This run uses the ASAP7 PDK with modified .lib files. The gates' delay, capacitance and power values were changed, so the results differ from those of the original ASAP7. The other PDK files (.lef, .gds, wire RC) are unchanged.

**src/rtl/branch_predictor_bht.sv**
```systemverilog
// Direct-mapped branch history/target table for fetch-side next-PC prediction.
// Trained by resolved outcomes from EX; issues a registered redirect/flush on misprediction.
module branch_predictor_bht #(
   parameter int unsigned IDX_W = 4,
   parameter int unsigned TAG_W = 26,
   parameter int unsigned CNT_W = 16
) (
   input  logic             clk,
   input  logic             reset,
   input  logic [31:0]      f_pc,
   output logic             pred_taken,
   output logic [31:0]      pred_target,
   input  logic             u_valid,
   input  logic [31:0]      u_pc,
   input  logic             u_is_branch,
   input  logic             u_taken,
   input  logic [31:0]      u_target,
   input  logic             u_pred_taken,
   input  logic [31:0]      u_pred_target,
   output logic             redirect_valid,
   output logic [31:0]      redirect_pc,
   output logic             flush,
   output logic [CNT_W-1:0] branch_cnt,
   output logic [CNT_W-1:0] mispredict_cnt
);

   localparam int unsigned DEPTH = 2 ** IDX_W;

   logic             valid_q [DEPTH];
   logic [TAG_W-1:0] tag_q   [DEPTH];
   logic [29:0]      tgt_q   [DEPTH];
   logic [1:0]       ctr_q   [DEPTH];

   logic [IDX_W-1:0] f_idx;
   logic [TAG_W-1:0] f_tag;
   logic             f_hit;
   logic [IDX_W-1:0] u_idx;
   logic [TAG_W-1:0] u_tag;
   logic             u_hit;
   logic [31:0]      actual_next;
   logic [31:0]      predicted_next;
   logic             mispredict;

   // Lookup reads only registered state, so a same-cycle update is not visible.
   always_comb begin
      f_idx       = f_pc[IDX_W+1:2];
      f_tag       = f_pc[IDX_W+1+TAG_W:IDX_W+2];
      f_hit       = valid_q[f_idx] && (tag_q[f_idx] == f_tag);
      pred_taken  = f_hit && ctr_q[f_idx][1];
      pred_target = pred_taken ? {tgt_q[f_idx], 2'b00} : f_pc + 32'd4;
   end

   always_comb begin
      u_idx          = u_pc[IDX_W+1:2];
      u_tag          = u_pc[IDX_W+1+TAG_W:IDX_W+2];
      u_hit          = valid_q[u_idx] && (tag_q[u_idx] == u_tag);
      actual_next    = (u_is_branch && u_taken) ? u_target : u_pc + 32'd4;
      predicted_next = u_pred_taken ? u_pred_target : u_pc + 32'd4;
      mispredict     = (actual_next != predicted_next);
   end

   always_ff @(posedge clk or negedge reset) begin
      if (!reset) begin
         for (int unsigned i = 0; i < DEPTH; i++) begin
            valid_q[i] <= 1'b0;
            tag_q[i]   <= '0;
            tgt_q[i]   <= '0;
            ctr_q[i]   <= 2'b01;
         end
      end else if (u_valid) begin
         if (u_is_branch) begin
            if (u_hit) begin
               if (u_taken) begin
                  if (ctr_q[u_idx] != 2'b11) ctr_q[u_idx] <= ctr_q[u_idx] + 2'b01;
                  tgt_q[u_idx] <= u_target[31:2];
               end else if (ctr_q[u_idx] != 2'b00) begin
                  ctr_q[u_idx] <= ctr_q[u_idx] - 2'b01;
               end
            end else if (u_taken) begin
               valid_q[u_idx] <= 1'b1;
               tag_q[u_idx]   <= u_tag;
               tgt_q[u_idx]   <= u_target[31:2];
               ctr_q[u_idx]   <= 2'b10;
            end
         end else if (u_hit) begin
            // A non-branch aliasing onto a live entry would keep mispredicting.
            valid_q[u_idx] <= 1'b0;
         end
      end
   end

   always_ff @(posedge clk or negedge reset) begin
      if (!reset) begin
         redirect_valid <= 1'b0;
         redirect_pc    <= '0;
         flush          <= 1'b0;
      end else begin
         redirect_valid <= u_valid && mispredict;
         flush          <= u_valid && mispredict;
         if (u_valid && mispredict) redirect_pc <= actual_next;
      end
   end

   always_ff @(posedge clk or negedge reset) begin
      if (!reset) begin
         branch_cnt     <= '0;
         mispredict_cnt <= '0;
      end else if (u_valid) begin
         if (u_is_branch && (branch_cnt != '1)) branch_cnt <= branch_cnt + CNT_W'(1);
         if (mispredict && (mispredict_cnt != '1)) mispredict_cnt <= mispredict_cnt + CNT_W'(1);
      end
   end

endmodule

```
**config.mk**
```make
export PLATFORM = asap7
export DESIGN_NAME = branch_predictor_bht
export DESIGN_NICKNAME = d
export VERILOG_FILES = /design/src/rtl/branch_predictor_bht.sv
export SDC_FILE = /design/constraint.sdc
export NUM_CORES = 2
export LEC_CHECK = 0
export BC_NLDM_LIB_FILES = /design/modified/asap7sc7p5t_AO_RVT_FF_nldm_211120.lib /design/modified/asap7sc7p5t_INVBUF_RVT_FF_nldm_220122.lib /design/modified/asap7sc7p5t_OA_RVT_FF_nldm_211120.lib /design/modified/asap7sc7p5t_SIMPLE_RVT_FF_nldm_211120.lib /design/modified/asap7sc7p5t_SEQ_RVT_FF_nldm_220123.lib
export BUFFER_PORTS_ARGS = -buffer_cell BUFx3_ASAP7_75t_R
export CAP_MARGIN = 15
export CORE_UTILIZATION = 23
export CORNER = BC
export CTS_CLUSTER_SIZE = 16
export DETAILED_ROUTE_END_ITERATION = 8
export GPL_TIMING_DRIVEN = 0
export PLACE_DENSITY_LB_ADDON = 0.25
export SYNTH_ARGS = -nofsm -noshare
export SYNTH_HDL_FRONTEND = slang
export SYNTH_SLANG_ARGS = --single-unit
```
**constraint.sdc**
```tcl
# times in ps, capacitances in fF
create_clock -name clk -period 740 [get_ports clk]
set_clock_uncertainty 5 [all_clocks]
set_input_delay 111 -clock clk [delete_from_list [all_inputs] [get_ports clk]]
set_output_delay 111 -clock clk [all_outputs]
set_load 0.5 [all_outputs]
```
**asap7_excerpts/config.mk**
```make
# From asap7/config.mk (excerpt)
# A value set with ?= is a default, which the design's own settings replace.
export DONT_USE_CELLS          = *x1p*_ASAP7* *xp*_ASAP7*
export DONT_USE_CELLS          += SDF* ICG*
export PLACE_DENSITY ?= 0.60
export MIN_ROUTING_LAYER       ?= M2
export MIN_CLK_ROUTING_LAYER   ?= M4
export MAX_ROUTING_LAYER       ?= M7
```
**asap7_excerpts/tech.lef**
```lef
# From asap7/lef/asap7_tech_1x_201209.lef (excerpt)
LAYER M1
  TYPE ROUTING ;
  DIRECTION VERTICAL ;
  PITCH 0.036 ;
  WIDTH 0.018 ;
END M1
LAYER M2
  TYPE ROUTING ;
  DIRECTION HORIZONTAL ;
  WIDTH 0.018 ;
  PITCH 0.045 0.036 ;
END M2
LAYER M3
  TYPE ROUTING ;
  DIRECTION VERTICAL ;
  PITCH 0.036 ;
  WIDTH 0.018 ;
END M3
LAYER M4
  TYPE ROUTING ;
  DIRECTION HORIZONTAL ;
  PITCH 0.048 ;
  WIDTH 0.024 ;
END M4
LAYER M5
  TYPE ROUTING ;
  DIRECTION VERTICAL ;
  PITCH 0.048 ;
  WIDTH 0.024 ;
END M5
LAYER M6
  TYPE ROUTING ;
  DIRECTION HORIZONTAL ;
  PITCH 0.064 ;
  WIDTH 0.032 ;
END M6
LAYER M7
  TYPE ROUTING ;
  DIRECTION VERTICAL ;
  PITCH 0.064 ;
  WIDTH 0.032 ;
  TYPE ROUTING ;
  DIRECTION VERTICAL ;
END M7
# From asap7/lef/asap7sc7p5t_28_R_1x_220121a.lef (excerpt)
SITE asap7sc7p5t
  CLASS CORE ;
  SIZE 0.054 BY 0.270 ;
END asap7sc7p5t
```
**asap7_excerpts/setRC.tcl**
```tcl
# From asap7/setRC.tcl (excerpt)
# Resistance in kohm and capacitance in fF, per um of wire. Final timing uses extracted values instead.
set_layer_rc -layer M2 -resistance 4.62311E-02 -capacitance 1.84542E-01
set_layer_rc -layer M3 -resistance 3.63251E-02 -capacitance 1.53955E-01
set_layer_rc -layer M4 -resistance 2.03083E-02 -capacitance 1.89434E-01
set_layer_rc -layer M5 -resistance 1.93005E-02 -capacitance 1.71593E-01
set_layer_rc -layer M6 -resistance 1.18619E-02 -capacitance 1.76146E-01
set_layer_rc -layer M7 -resistance 1.25311E-02 -capacitance 1.47030E-01
set_wire_rc -signal -resistance 3.23151E-02 -capacitance 1.73323E-01
set_wire_rc -clock -resistance 5.13971E-02 -capacitance 1.44549E-01
```
**asap7_excerpts/modified/cells.lib**
```liberty
/* modified .lib (not the original values) */
/* An excerpt, not the whole library; the values are the modified ones that the flow read. Cells:
   for some kinds of gate, the type with the most total area after synthesis. It also covers part of
   the worst setup path after synthesis. Delay tables are given for some arcs of that path, cut to
   the rows and columns near its slews and loads. Of an arc's conditions, only those that set its
   delay on the path are kept. Further tables are examples, with their first few index points only.
   Units and nominal conditions, the same in each file, are given once. Everything else is left out.
   */
/* /design/modified/asap7sc7p5t_AO_RVT_FF_nldm_211120.lib (modified) */
library (asap7sc7p5t_AO_RVT_FF_nldm_211120) {
  delay_model : table_lookup;
  capacitive_load_unit (1,ff);
  leakage_power_unit : "1pW";
  time_unit : "1ps";
  voltage_unit : "1V";
  nom_voltage : 0.77;
  lu_table_template (delay_template_7x7_x1) {
    variable_1 : input_net_transition;
    variable_2 : total_output_net_capacitance;
  }
  power_lut_template (power_template_7x7_x1) {
    variable_1 : input_transition_time;
    variable_2 : total_output_net_capacitance;
  }
  cell (AO21x1_ASAP7_75t_R) {
    area : 0.08748;
    leakage_power () {
      value : 90.2166;
    }
    pin (Y) {
      direction : output;
      function : "(A1 * A2) + (B)";
      timing () {
        related_pin : "A1";
        timing_sense : positive_unate;
        timing_type : combinational;
        cell_rise (delay_template_7x7_x1) {
          index_1 ("5, 10, 20");
          index_2 ("0.72, 1.44");
          values ( \
            "13.2899, 15.7416", \
            "14.2362, 16.6919", \
            "15.803, 18.3036" \
          );
        }
      }
      internal_power () {
        related_pin : "B";
        when : "(!A1 * !A2)";
        rise_power (power_template_7x7_x1) {
          index_1 ("5, 10, 20");
          index_2 ("0.72, 1.44, 2.88");
          values ( \
            "0.0959135, 0.100426, 0.104339", \
            "0.0913081, 0.0950211, 0.0990713", \
            "0.0886116, 0.0919773, 0.0962546" \
          );
        }
      }
    }
    pin (A1) {
      direction : input;
      capacitance : 0.607608;
    }
    pin (A2) {
      direction : input;
      capacitance : 0.62149;
    }
    pin (B) {
      direction : input;
      capacitance : 0.621774;
    }
  }
}
/* /design/modified/asap7sc7p5t_INVBUF_RVT_FF_nldm_220122.lib (modified) */
library (asap7sc7p5t_INVBUF_RVT_FF_nldm_211120) {
  lu_table_template (delay_template_7x7_x1) {
    variable_1 : input_net_transition;
    variable_2 : total_output_net_capacitance;
  }
  cell (BUFx2_ASAP7_75t_R) {
    area : 0.0729;
    leakage_power () {
      value : 77.411;
    }
    pin (Y) {
      direction : output;
      function : "A";
      timing () {
        related_pin : "A";
        timing_sense : positive_unate;
        timing_type : combinational;
        cell_rise (delay_template_7x7_x1) {
          index_1 ("5, 10, 20");
          index_2 ("5.76, 11.52");
          values ( \
            "13.8578, 19.445", \
            "14.9656, 20.5518", \
            "16.9152, 22.5006" \
          );
        }
      }
    }
    pin (A) {
      direction : input;
      capacitance : 0.68668;
    }
  }
  cell (INVx1_ASAP7_75t_R) {
    area : 0.04374;
    leakage_power () {
      value : 27.7238;
    }
    pin (Y) {
      direction : output;
      function : "!A";
      timing () {
        related_pin : "A";
        timing_sense : negative_unate;
        timing_type : combinational;
        cell_rise (delay_template_7x7_x1) {
          index_1 ("5, 10, 20");
          index_2 ("0.72, 1.44");
          values ( \
            "3.39772, 4.68966", \
            "4.36463, 5.78979", \
            "5.73298, 7.62604" \
          );
        }
      }
    }
    pin (A) {
      direction : input;
      capacitance : 0.55381;
    }
  }
}
/* /design/modified/asap7sc7p5t_OA_RVT_FF_nldm_211120.lib (modified) */
library (asap7sc7p5t_OA_RVT_FF_nldm_211120) {
  lu_table_template (delay_template_7x7_x1) {
    variable_1 : input_net_transition;
    variable_2 : total_output_net_capacitance;
  }
  power_lut_template (power_template_7x7_x1) {
    variable_1 : input_transition_time;
    variable_2 : total_output_net_capacitance;
  }
  cell (OA211x2_ASAP7_75t_R) {
    area : 0.11664;
    leakage_power () {
      value : 93.3895;
    }
    pin (Y) {
      direction : output;
      function : "(A1 * B * C) + (A2 * B * C)";
      internal_power () {
        related_pin : "C";
        when : "(!A1 * A2 * B)";
        rise_power (power_template_7x7_x1) {
          index_1 ("5, 10, 20");
          index_2 ("1.44, 2.88, 5.76");
          values ( \
            "0.232196, 0.238266, 0.247609", \
            "0.230043, 0.235908, 0.245331", \
            "0.22737, 0.232325, 0.235214" \
          );
        }
      }
    }
    pin (A1) {
      direction : input;
      capacitance : 0.600694;
    }
    pin (A2) {
      direction : input;
      capacitance : 0.633165;
    }
    pin (B) {
      direction : input;
      capacitance : 0.485089;
    }
    pin (C) {
      direction : input;
      capacitance : 0.49646;
    }
  }
  cell (OA21x2_ASAP7_75t_R) {
    area : 0.10206;
    pin (Y) {
      direction : output;
      function : "(A1 * B) + (A2 * B)";
      timing () {
        related_pin : "B";
        timing_sense : positive_unate;
        timing_type : combinational;
        when : "(A1 * !A2)";
        cell_rise (delay_template_7x7_x1) {
          index_1 ("5, 10, 20");
          index_2 ("1.44, 2.88, 5.76");
          values ( \
            "10.0568, 11.6383, 14.3531", \
            "10.626, 12.2066, 14.9215", \
            "11.7376, 13.3159, 16.0331" \
          );
        }
      }
    }
    pin (A1) {
      direction : input;
      capacitance : 0.686376;
    }
    pin (A2) {
      direction : input;
      capacitance : 0.719824;
    }
    pin (B) {
      direction : input;
      capacitance : 0.706316;
    }
  }
}
/* /design/modified/asap7sc7p5t_SIMPLE_RVT_FF_nldm_211120.lib (modified) */
library (asap7sc7p5t_SIMPLE_RVT_FF_nldm_250407) {
  lu_table_template (delay_template_7x7) {
    variable_1 : input_net_transition;
    variable_2 : total_output_net_capacitance;
  }
  cell (AND3x1_ASAP7_75t_R) {
    area : 0.08748;
    cell_leakage_power : 83.1822;
    leakage_power () {
      value : 83.1822;
    }
    pin (Y) {
      direction : output;
      function : "(A * B * C)";
    }
    pin (A) {
      direction : input;
      capacitance : 0.797053;
    }
    pin (B) {
      direction : input;
      capacitance : 0.747185;
    }
    pin (C) {
      direction : input;
      capacitance : 0.787409;
    }
  }
  cell (AND4x1_ASAP7_75t_R) {
    area : 0.10206;
    pin (Y) {
      direction : output;
      function : "(A * B * C * D)";
      timing () {
        related_pin : "D";
        timing_sense : positive_unate;
        timing_type : combinational;
        cell_rise (delay_template_7x7) {
          index_1 ("5, 10, 20");
          index_2 ("0.72, 1.44, 2.88");
          values ( \
            "20.0329, 22.7179, 27.221", \
            "20.588, 23.2705, 27.7679", \
            "21.5553, 24.2374, 28.7314" \
          );
        }
      }
    }
    pin (A) {
      direction : input;
      capacitance : 0.80226;
    }
    pin (B) {
      direction : input;
      capacitance : 0.748908;
    }
    pin (C) {
      direction : input;
      capacitance : 0.746775;
    }
    pin (D) {
      direction : input;
      capacitance : 0.768668;
    }
  }
  cell (NAND2x1_ASAP7_75t_R) {
    area : 0.08748;
    cell_leakage_power : 81.0553;
    leakage_power () {
      value : 81.0553;
    }
    pin (Y) {
      direction : output;
      function : "(!A) + (!B)";
      timing () {
        related_pin : "A";
        timing_sense : negative_unate;
        timing_type : combinational;
        cell_rise (delay_template_7x7) {
          index_1 ("5, 10, 20");
          index_2 ("0.72, 1.44");
          values ( \
            "6.66925, 8.39119", \
            "8.07882, 9.81105", \
            "10.5731, 12.6342" \
          );
        }
      }
    }
    pin (A) {
      direction : input;
      capacitance : 1.00345;
    }
    pin (B) {
      direction : input;
      capacitance : 1.00491;
    }
  }
  cell (NOR2x1_ASAP7_75t_R) {
    area : 0.08748;
    cell_leakage_power : 75.6903;
    leakage_power () {
      value : 75.6903;
    }
    pin (Y) {
      direction : output;
      function : "(!A * !B)";
      timing () {
        related_pin : "A";
        timing_sense : negative_unate;
        timing_type : combinational;
        cell_rise (delay_template_7x7) {
          index_1 ("5, 10, 20");
          index_2 ("0.72, 1.44, 2.88");
          values ( \
            "4.94239, 6.31843, 9.00979", \
            "5.83015, 7.25011, 9.95494", \
            "6.97387, 8.66686, 11.6724" \
          );
        }
      }
    }
    pin (A) {
      direction : input;
      capacitance : 1.02407;
    }
    pin (B) {
      direction : input;
      capacitance : 1.03794;
    }
  }
  cell (OR2x2_ASAP7_75t_R) {
    area : 0.08748;
    pin (Y) {
      direction : output;
      function : "(A) + (B)";
      timing () {
        related_pin : "B";
        timing_sense : positive_unate;
        timing_type : combinational;
        cell_rise (delay_template_7x7) {
          index_1 ("5, 10");
          index_2 ("1.44, 2.88, 5.76");
          values ( \
            "10.2776, 12.0637, 15.2104", \
            "11.4327, 13.2153, 16.3659" \
          );
        }
      }
    }
    pin (A) {
      direction : input;
      capacitance : 0.711908;
    }
    pin (B) {
      direction : input;
      capacitance : 0.709332;
    }
  }
  cell (OR3x1_ASAP7_75t_R) {
    area : 0.08748;
    cell_leakage_power : 93.9206;
    leakage_power () {
      value : 93.9206;
    }
    pin (Y) {
      direction : output;
      function : "(A) + (B) + (C)";
    }
    pin (A) {
      direction : input;
      capacitance : 0.810582;
    }
    pin (B) {
      direction : input;
      capacitance : 0.760352;
    }
    pin (C) {
      direction : input;
      capacitance : 0.801372;
    }
  }
  cell (TIEHIx1_ASAP7_75t_R) {
    area : 0.04374;
    cell_leakage_power : 0.657283;
    leakage_power () {
      value : 0.657283;
    }
    pin (H) {
      direction : output;
      function : "1";
    }
  }
  cell (XNOR2x2_ASAP7_75t_R) {
    area : 0.16038;
    cell_leakage_power : 174.432;
    leakage_power () {
      value : 174.432;
    }
    pin (Y) {
      direction : output;
      function : "(A * B) + (!A * !B)";
    }
    pin (A) {
      direction : input;
      capacitance : 1.09306;
    }
    pin (B) {
      direction : input;
      capacitance : 1.02448;
    }
  }
  cell (XOR2x2_ASAP7_75t_R) {
    area : 0.16038;
    pin (Y) {
      direction : output;
      function : "(A * !B) + (!A * B)";
      timing () {
        related_pin : "B";
        timing_sense : non_unate;
        timing_type : combinational;
        cell_rise (delay_template_7x7) {
          index_1 ("10, 20");
          index_2 ("1.44, 2.88");
          values ( \
            "19.0441, 21.0134", \
            "21.2642, 23.2318" \
          );
        }
      }
    }
    pin (A) {
      direction : input;
      capacitance : 1.00578;
    }
    pin (B) {
      direction : input;
      capacitance : 1.09256;
    }
  }
}
/* /design/modified/asap7sc7p5t_SEQ_RVT_FF_nldm_220123.lib (modified) */
library (asap7sc7p5t_SEQ_RVT_FF_nldm_220123) {
  lu_table_template (delay_template_7x7) {
    variable_1 : input_net_transition;
    variable_2 : total_output_net_capacitance;
  }
  power_lut_template (passive_power_template_7x1) {
    variable_1 : input_transition_time;
  }
  cell (DFFASRHQNx1_ASAP7_75t_R) {
    area : 0.37908;
    leakage_power () {
      value : 230.712;
    }
    pin (QN) {
      direction : output;
      function : "IQN";
      timing () {
        related_pin : "CLK";
        timing_sense : non_unate;
        timing_type : rising_edge;
        cell_rise (delay_template_7x7) {
          index_1 ("5, 10, 20");
          index_2 ("0.72, 1.44, 2.88");
          values ( \
            "29.1857, 31.9759, 36.5813", \
            "30.3826, 33.1808, 37.7884", \
            "32.5218, 35.3203, 39.9275" \
          );
        }
      }
    }
    pin (CLK) {
      direction : input;
      capacitance : 0.598751;
      internal_power () {
        when : "(!D * !RESETN * !SETN * !QN)";
        rise_power (passive_power_template_7x1) {
          index_1 ("5, 10");
          values ( \
            "0.28767, 0.283508" \
          );
        }
      }
    }
    pin (D) {
      direction : input;
      capacitance : 0.741881;
    }
    pin (RESETN) {
      direction : input;
      capacitance : 0.955462;
    }
    pin (SETN) {
      direction : input;
      capacitance : 1.38571;
    }
    ff (IQN,IQNN) {
      clear : "!SETN";
      clocked_on : "CLK";
      next_state : "!D";
      preset : "!RESETN";
    }
  }
}
```
# results with the modified .lib
After elaboration in Yosys (flattened, before gate mapping)
Cells that the tools add are included.
{"block": "totals", "in_bits": 134, "out_inout_bits": 99, "word_cells": 157, "regBits": 1009}
{"block": "classes", "eq_ne": 8, "muxes": 45, "n_addsub": 6, "n_reduce_logical": 18, "bitwise_logic": 9, "magnitude_cmp": 3}
{"cell": "480-bit bitwise mux", "count": 1}
{"cell": "416-bit bitwise mux", "count": 1}
{"cell": "32-bit 2-to-1 mux", "count": 8}
{"cell": "26-bit binary-select mux with 4-bit select", "count": 2}
{"cell": "26-bit 2-to-1 mux", "count": 5}
{"cell": "30-bit binary-select mux with 4-bit select", "count": 1}
{"cell": "30-bit demux with 4-bit select", "count": 1}
{"cell": "26-bit demux with 4-bit select", "count": 1}
{"cell": "30-bit 2-to-1 mux", "count": 3}
{"cell": "32-bit by 3-bit adder with 32-bit output (second input constant)", "count": 2}
{"cell": "32-bit bitwise mux", "count": 2}
{"cell": "16-bit 2-to-1 mux", "count": 4}
{"cell": "26-bit equality test", "count": 2}
{"cell": "16-bit by 1-bit adder with 16-bit output (second input constant)", "count": 2}
{"cell": "16-bit AND", "count": 2}
{"cell": "16-bit != test (second input constant)", "count": 2}
{"cell": "32-bit != test", "count": 1}
{"cell": "16-bit inverter", "count": 2}
{"cell": "16-bit OR", "count": 2}
{"cell": "2-bit binary-select mux with 4-bit select", "count": 2}
{"cell": "5-bit >= comparator (second input constant)", "count": 2}
{"cell": "2-bit 2-to-1 mux", "count": 5}
{"cell": "4-bit inverter with 5-bit output", "count": 2}
{"cell": "1-bit binary-select mux with 4-bit select", "count": 2}
{"cell": "other kinds (15)", "count": 32}

Longest topological paths before layout
{"block": "logic_depth", "depth_word": 9, "ltp_mapped": 17, "mapped_depth_nobuf": 11}

Least setup slack after synthesis
No wires, ideal clock.
{"block": "synth_path", "kind": "input -> output", "from": "input port f_pc[2]", "to": "output port pred_target[31]", "cell_stages": 13, "setup_slack_ps": 242.8, "path_buffers": 2, "t_arrival_ps": 381.2, "required_ps": 624.0, "cell_sequence": "BUFx2 BUFx3 AND2x2 AND4x1 AND3x1 AND3x1 AND5x1 AND4x1 AND4x1 AND3x1 XOR2x2 OR2x2 OA21x2"}
{"block": "synth_via", "elab_chain_len": 8, "elab_cells_between_ends": 18, "classes_between": "add/sub (1); eq/ne (1); mux (13); bitwise (1); reduce/logical (2)"}
{"element": "start: declaration", "line_no": "10", "text": "input logic [31:0] f_pc,"}
{"element": "4-bit inverter with 5-bit output (not written as such)", "line_no": "48, 49, 50"}
{"element": "26-bit binary-select mux with 4-bit select", "line_no": "48", "text": "f_hit = valid_q[f_idx] && (tag_q[f_idx] == f_tag);"}
{"element": "26-bit 2-to-1 mux (not written as such) (2 in series)", "line_no": "48"}
{"element": "26-bit equality test", "line_no": "48"}
{"element": "1-bit logical AND", "line_no": "48"}
{"element": "1-bit logical AND", "line_no": "49", "text": "pred_taken = f_hit && ctr_q[f_idx][1];"}
{"element": "32-bit 2-to-1 mux *", "line_no": "50", "text": "pred_target = pred_taken ? {tgt_q[f_idx], 2'b00} : f_pc + 32'd4;"}
{"element": "end: declaration", "line_no": "12", "text": "output logic [31:0] pred_target,"}
Every way passes the cells marked *; elsewhere a longest branch is shown, timed or not. The select of a mux whose other input is x is not followed.

Worst setup path in the final report
{"block": "layout_path", "from": "input port f_pc[2]", "to": "output port pred_target[5]"}
The elaborated chain is that of the path after synthesis.

Cells and area after synthesis, for the excerpt's cell types
{"cell_type": "DFFASRHQNx1", "count": 1009, "total_area_um2": 382.492}
{"cell_type": "AO21x1", "count": 1038, "total_area_um2": 90.804}
{"cell_type": "OA211x2", "count": 601, "total_area_um2": 70.101}
{"cell_type": "NAND2x1", "count": 801, "total_area_um2": 70.071}
{"cell_type": "NOR2x1", "count": 603, "total_area_um2": 52.750}
{"cell_type": "BUFx2", "count": 634, "total_area_um2": 46.219}
{"cell_type": "AND3x1", "count": 505, "total_area_um2": 44.177}
{"cell_type": "INVx1", "count": 659, "total_area_um2": 28.825}
{"cell_type": "OR3x1", "count": 298, "total_area_um2": 26.069}
{"cell_type": "OA21x2", "count": 248, "total_area_um2": 25.311}
{"cell_type": "XNOR2x2", "count": 110, "total_area_um2": 17.642}
{"cell_type": "AND4x1", "count": 80, "total_area_um2": 8.165}
{"cell_type": "XOR2x2", "count": 33, "total_area_um2": 5.293}
{"cell_type": "OR2x2", "count": 57, "total_area_um2": 4.986}
{"cell_type": "TIEHIx1", "count": 1, "total_area_um2": 0.044}
{"cell_type": "other types (33)", "count": 596, "total_area_um2": 71.223}
{"cell_type": "all cells", "count": 7273, "total_area_um2": 944.172}

Cell delays on the worst setup path before layout
No wires, ideal clock.
{"block": "synth_path_start", "kind": "input -> output", "port_arrival_ps": 111.0}
{"cell_type": "BUFx2", "arc": "A to Y", "edge_in_out": "rise to rise", "input_slew_ps": 0.0, "fanout": 9, "output_load_fF": 6.19, "arc_delay_ps": 13.2, "t_out_ps": 124.2}
{"cell_type": "BUFx3", "arc": "A to Y", "edge_in_out": "rise to rise", "input_slew_ps": 15.3, "fanout": 10, "output_load_fF": 9.40, "arc_delay_ps": 16.2, "t_out_ps": 140.3}
{"cell_type": "AND2x2", "arc": "A to Y", "edge_in_out": "rise to rise", "input_slew_ps": 15.8, "fanout": 5, "output_load_fF": 4.21, "arc_delay_ps": 19.7, "t_out_ps": 160.0}
{"cell_type": "AND4x1", "arc": "D to Y", "edge_in_out": "rise to rise", "input_slew_ps": 15.4, "fanout": 3, "output_load_fF": 2.51, "arc_delay_ps": 27.1, "t_out_ps": 187.1}
{"cell_type": "AND3x1", "arc": "C to Y", "edge_in_out": "rise to rise", "input_slew_ps": 19.5, "fanout": 3, "output_load_fF": 2.51, "arc_delay_ps": 23.1, "t_out_ps": 210.3}
{"cell_type": "AND3x1", "arc": "C to Y", "edge_in_out": "rise to rise", "input_slew_ps": 18.1, "fanout": 2, "output_load_fF": 1.78, "arc_delay_ps": 20.9, "t_out_ps": 231.1}
{"cell_type": "AND5x1", "arc": "E to Y", "edge_in_out": "rise to rise", "input_slew_ps": 14.2, "fanout": 4, "output_load_fF": 3.29, "arc_delay_ps": 34.9, "t_out_ps": 266.0}
{"cell_type": "AND4x1", "arc": "C to Y", "edge_in_out": "rise to rise", "input_slew_ps": 25.1, "fanout": 4, "output_load_fF": 3.56, "arc_delay_ps": 31.4, "t_out_ps": 297.4}
{"cell_type": "AND4x1", "arc": "C to Y", "edge_in_out": "rise to rise", "input_slew_ps": 25.2, "fanout": 3, "output_load_fF": 2.51, "arc_delay_ps": 28.4, "t_out_ps": 325.8}
{"cell_type": "AND3x1", "arc": "C to Y", "edge_in_out": "rise to rise", "input_slew_ps": 19.6, "fanout": 1, "output_load_fF": 1.09, "arc_delay_ps": 18.9, "t_out_ps": 344.6}
{"cell_type": "XOR2x2", "arc": "B to Y", "edge_in_out": "rise to rise", "input_slew_ps": 10.6, "fanout": 1, "output_load_fF": 0.71, "arc_delay_ps": 18.2, "t_out_ps": 362.8}
{"cell_type": "OR2x2", "arc": "B to Y", "edge_in_out": "rise to rise", "input_slew_ps": 5.2, "fanout": 1, "output_load_fF": 0.71, "arc_delay_ps": 9.4, "t_out_ps": 372.2}
{"cell_type": "OA21x2", "arc": "B to Y", "edge_in_out": "rise to rise", "input_slew_ps": 4.6, "fanout": 1, "output_load_fF": 0.50, "arc_delay_ps": 9.0, "t_out_ps": 381.2}
{"block": "synth_capture", "t_arrival_ps": 381.2, "required_ps": 624.0, "setup_slack_ps": 242.8}

# results with the modified .lib
==> flow_metrics.tcl <==
set metrics [dict create \
    nets 8721 \
    critical-path-slowest-cell "AND5x1" \
    synth_area_leaders "DFFASRHQNx1, AO21x1, OA211x2, NAND2x1, NOR2x1" \
    ir_drop_v 0.00266 \
    rows 237 \
    p_int_mw 3.76 \
    postRouteAntennaNets 0 \
    overflow 0 \
    numCtsBuffers 78 \
    synth_flop_cell "DFFASRHQNx1" \
    hp-start "branch_cnt[15]$_DFFE_PN0P_" \
    drt_iter0_markers 2490 \
    cp.depth 15 \
    routed_wirelength_um 48500 \
    synth_warnings 1 \
    route.detailed.drc 0 \
    design_area_mm2 0.00107 \
    tightestPinTransition_ps 478 \
    end_kind "primary output" \
    final_cell_mix "AO21x1, DFFASRHQNx1, TIEHIx1" \
    io_buffers 209 \
    path_cells "BUFx2 -> BUFx2 -> BUFx2 -> BUFx2 -> AO21x1 -> AO21x1 -> AO21x1 -> XNOR2x2 -> AND5x1 -> AND4x1 -> AND5x1 -> BUFx2 -> AOI21x1 -> OR3x1 -> BUFx3" \
    path_clk_slew_ps 9 \
    path_buf_inv 6 \
    worstPathRequired_ps 624 \
    yosysUniqueCellTypes 48 \
    io_pins 233 \
    p_sw_share_pct 37.6 \
    clockRootBuffer "BUFx16f" \
    fin_ws_ps 109 \
    gr-usage-all-layers_pct 12.7 \
    power_density_mw_per_mm2 5630 \
    fin_crit_ps 631 \
    min_period_over_period_pct 85.3 \
    switching_power_mw 2.26 \
    initial_core_util_pct 23.0 \
    grt_first_pass_wirelength_um 60900 \
    fmax_mhz 1580 \
    netlist_area_um2 944 \
    place_ws_ps 122 \
    cts.repair.resized 0 \
    hold_path_class "reg -> reg" \
    crit_start "f_pc[2]" \
    hold_ws_ps 24.5 \
    dieArea_mm2 0.00437 \
    drv_slew 287 \
    area_growth_pct 13.3 \
    die_x_um 66.1 \
    insertedDiodeCount 0 \
    dp.cells 9212 \
    rsz0062_at_grt "no" \
    utilization_pct 26.1 \
    clockBufferDepth 4 \
    dr.pass1.iters 6 \
    fin_tns_setup_ps 0 \
    mostFrequentLayoutCell "AO21x1" \
    pwr-share-clk_pct 34.0 \
    core-area_mm2 0.00410 \
    fp.dieH_um 66.1 \
    critPathLaunchType "input pin" \
    maxCapViolations 0 \
    grt_max_degree 131 \
    cp_data_arrival_time_ps 515 \
    insertion_delay_ps 84 \
    synth_top_area_share_pct 40.5 \
    via_per_inst 9.31 \
    post_cts.repair.setup_buffers 0 \
    setup_viol 0 \
    cts_tree "done" \
    yosys.area.top_type "DFFASRHQNx1" \
    wl_per_cell_um 5.21 \
    drive_gt1_share_pct 25.9 \
    htree_levels 3 \
    p_seq_share_pct 36.5 \
    numClockSinks 1009 \
    violations "slew limit" \
    combinationalPowerShare_pct 29.5 \
    slew_headroom_pct -49.5 \
    ctsHoldBuffers 0 \
    dpl_cell_area_mm2 0.00103 \
    syn_inst 7273 \
    crit_top_cell "BUFx2" \
    status "complete, but fails checks" \
    crit_type "in -> out" \
    grt_pass1_vias 68000 \
    timing.rr.start "tag_q[69]$_DFFE_PN0P_" \
    reg2regPathDepth 12 \
    slowest_delay_ps 49 \
    seq_area_frac_synth_pct 40.5 \
    power.leakage_nw 659 \
    async_flop_share_pct 100 \
    crit_fanout 10 \
    whs_path_depth 1 \
    vias 86600 \
    ys_seq_elements 1009 \
    finalHoldViolations 0 \
    gp_congestion 0.701 \
    path_delay_family "buffers and inverters" \
    syn_avg_cell_area_um2 0.130 \
    final_cells 9305 \
    hpwl_um 36700 \
    power_mw 6.02 \
]
Yosys cell counts, drive strengths merged (4+ instances only):
cell type	instances
OA21	248
OR4	56
INV	660
AO32	16
AO211	5
AO221	15
OR3	298
AO22	4
AOI22	6
OA211	601
NAND3	30
AO21	1038
OR2	57
OA33	6
NAND2	807
AND3	508
OAI22	4
XOR2	33
OA22	9
AND2	140
AO31	6
AOI211	22
OAI21	77
AOI21	85
BUF	676
AND5	36
DFFASRHQN	1009
NOR3	10
NOR2	603
AND4	81
OR5	6
XNOR2	110
power groups by stage:
| stage | clock [mW] | sequential, mW | combinational, mW |
|---|---|---|---|
| finish | 2.05 | 2.20 | 1.78 |
| floorplan | 0 | 2.17 | 1.30 |
| global placement | 0 | 2.28 | 1.71 |
| CTS | 2.04 | 2.19 | 1.73 |
| global route | 2.11 | 2.21 | 1.82 |
| detailed placement | 0 | 2.21 | 1.72 |
worst paths after layout:
kind	end	slack, ps
worst min-delay path	branch_cnt[15]$_DFFE_PN0P_	24
min in group asynchronous	tgt_q[454]$_DFFE_PN0P_	34
max in group asynchronous	tag_q[402]$_DFFE_PN0P_	291
worst min register to register	branch_cnt[15]$_DFFE_PN0P_	24
worst max-delay path	pred_target[5]	109
worst max register to register	tag_q[293]$_DFFE_PN0P_	324
kinds of logic after synthesis:
group / after synthesis / synth area share (%)
simple gates: 2632 / 25.2
compound gates: 2152 / 23.5
buf+inv: 1336 / 8.41
flops: 1009 / 40.5
xor+xnor: 143 / 2.43
other cells: 1 / 0.00463
metal layers:
metal | track usage (%) | routed length (um) | vias to the layer above
M7 | 0.212 | 99 | -
M6 | 0.162 | 109 | 16
M5 | 4.52 | 2850 | 86
M4 | 7.03 | 7570 | 1227
M3 | 24.5 | 22100 | 9146
M2 | 26.2 | 15800 | 49900
M1 | - | - | 26300
state kept, by name, summed over array words and instances, names as in the netlist:
signal / count
valid_q: 16
tgt_q: 480
ctr_q: 32
tag_q: 416
branch_cnt: 16
mispredict_cnt: 16
redirect_pc: 32
flush: 1
cell type report:
cell class,count,area [um2]
clock inverter,5,0.904
inverter,660,28.9
timing repair buffer,226,25.9
sequential,1009,382
buffer,676,50.5
fill,18500,3030
clock buffer,80,33.8
tap,713,20.8
tie,1009,44.1
multi-input combinational,4927,482
Note: power is estimated with default switching activity, not from simulation.
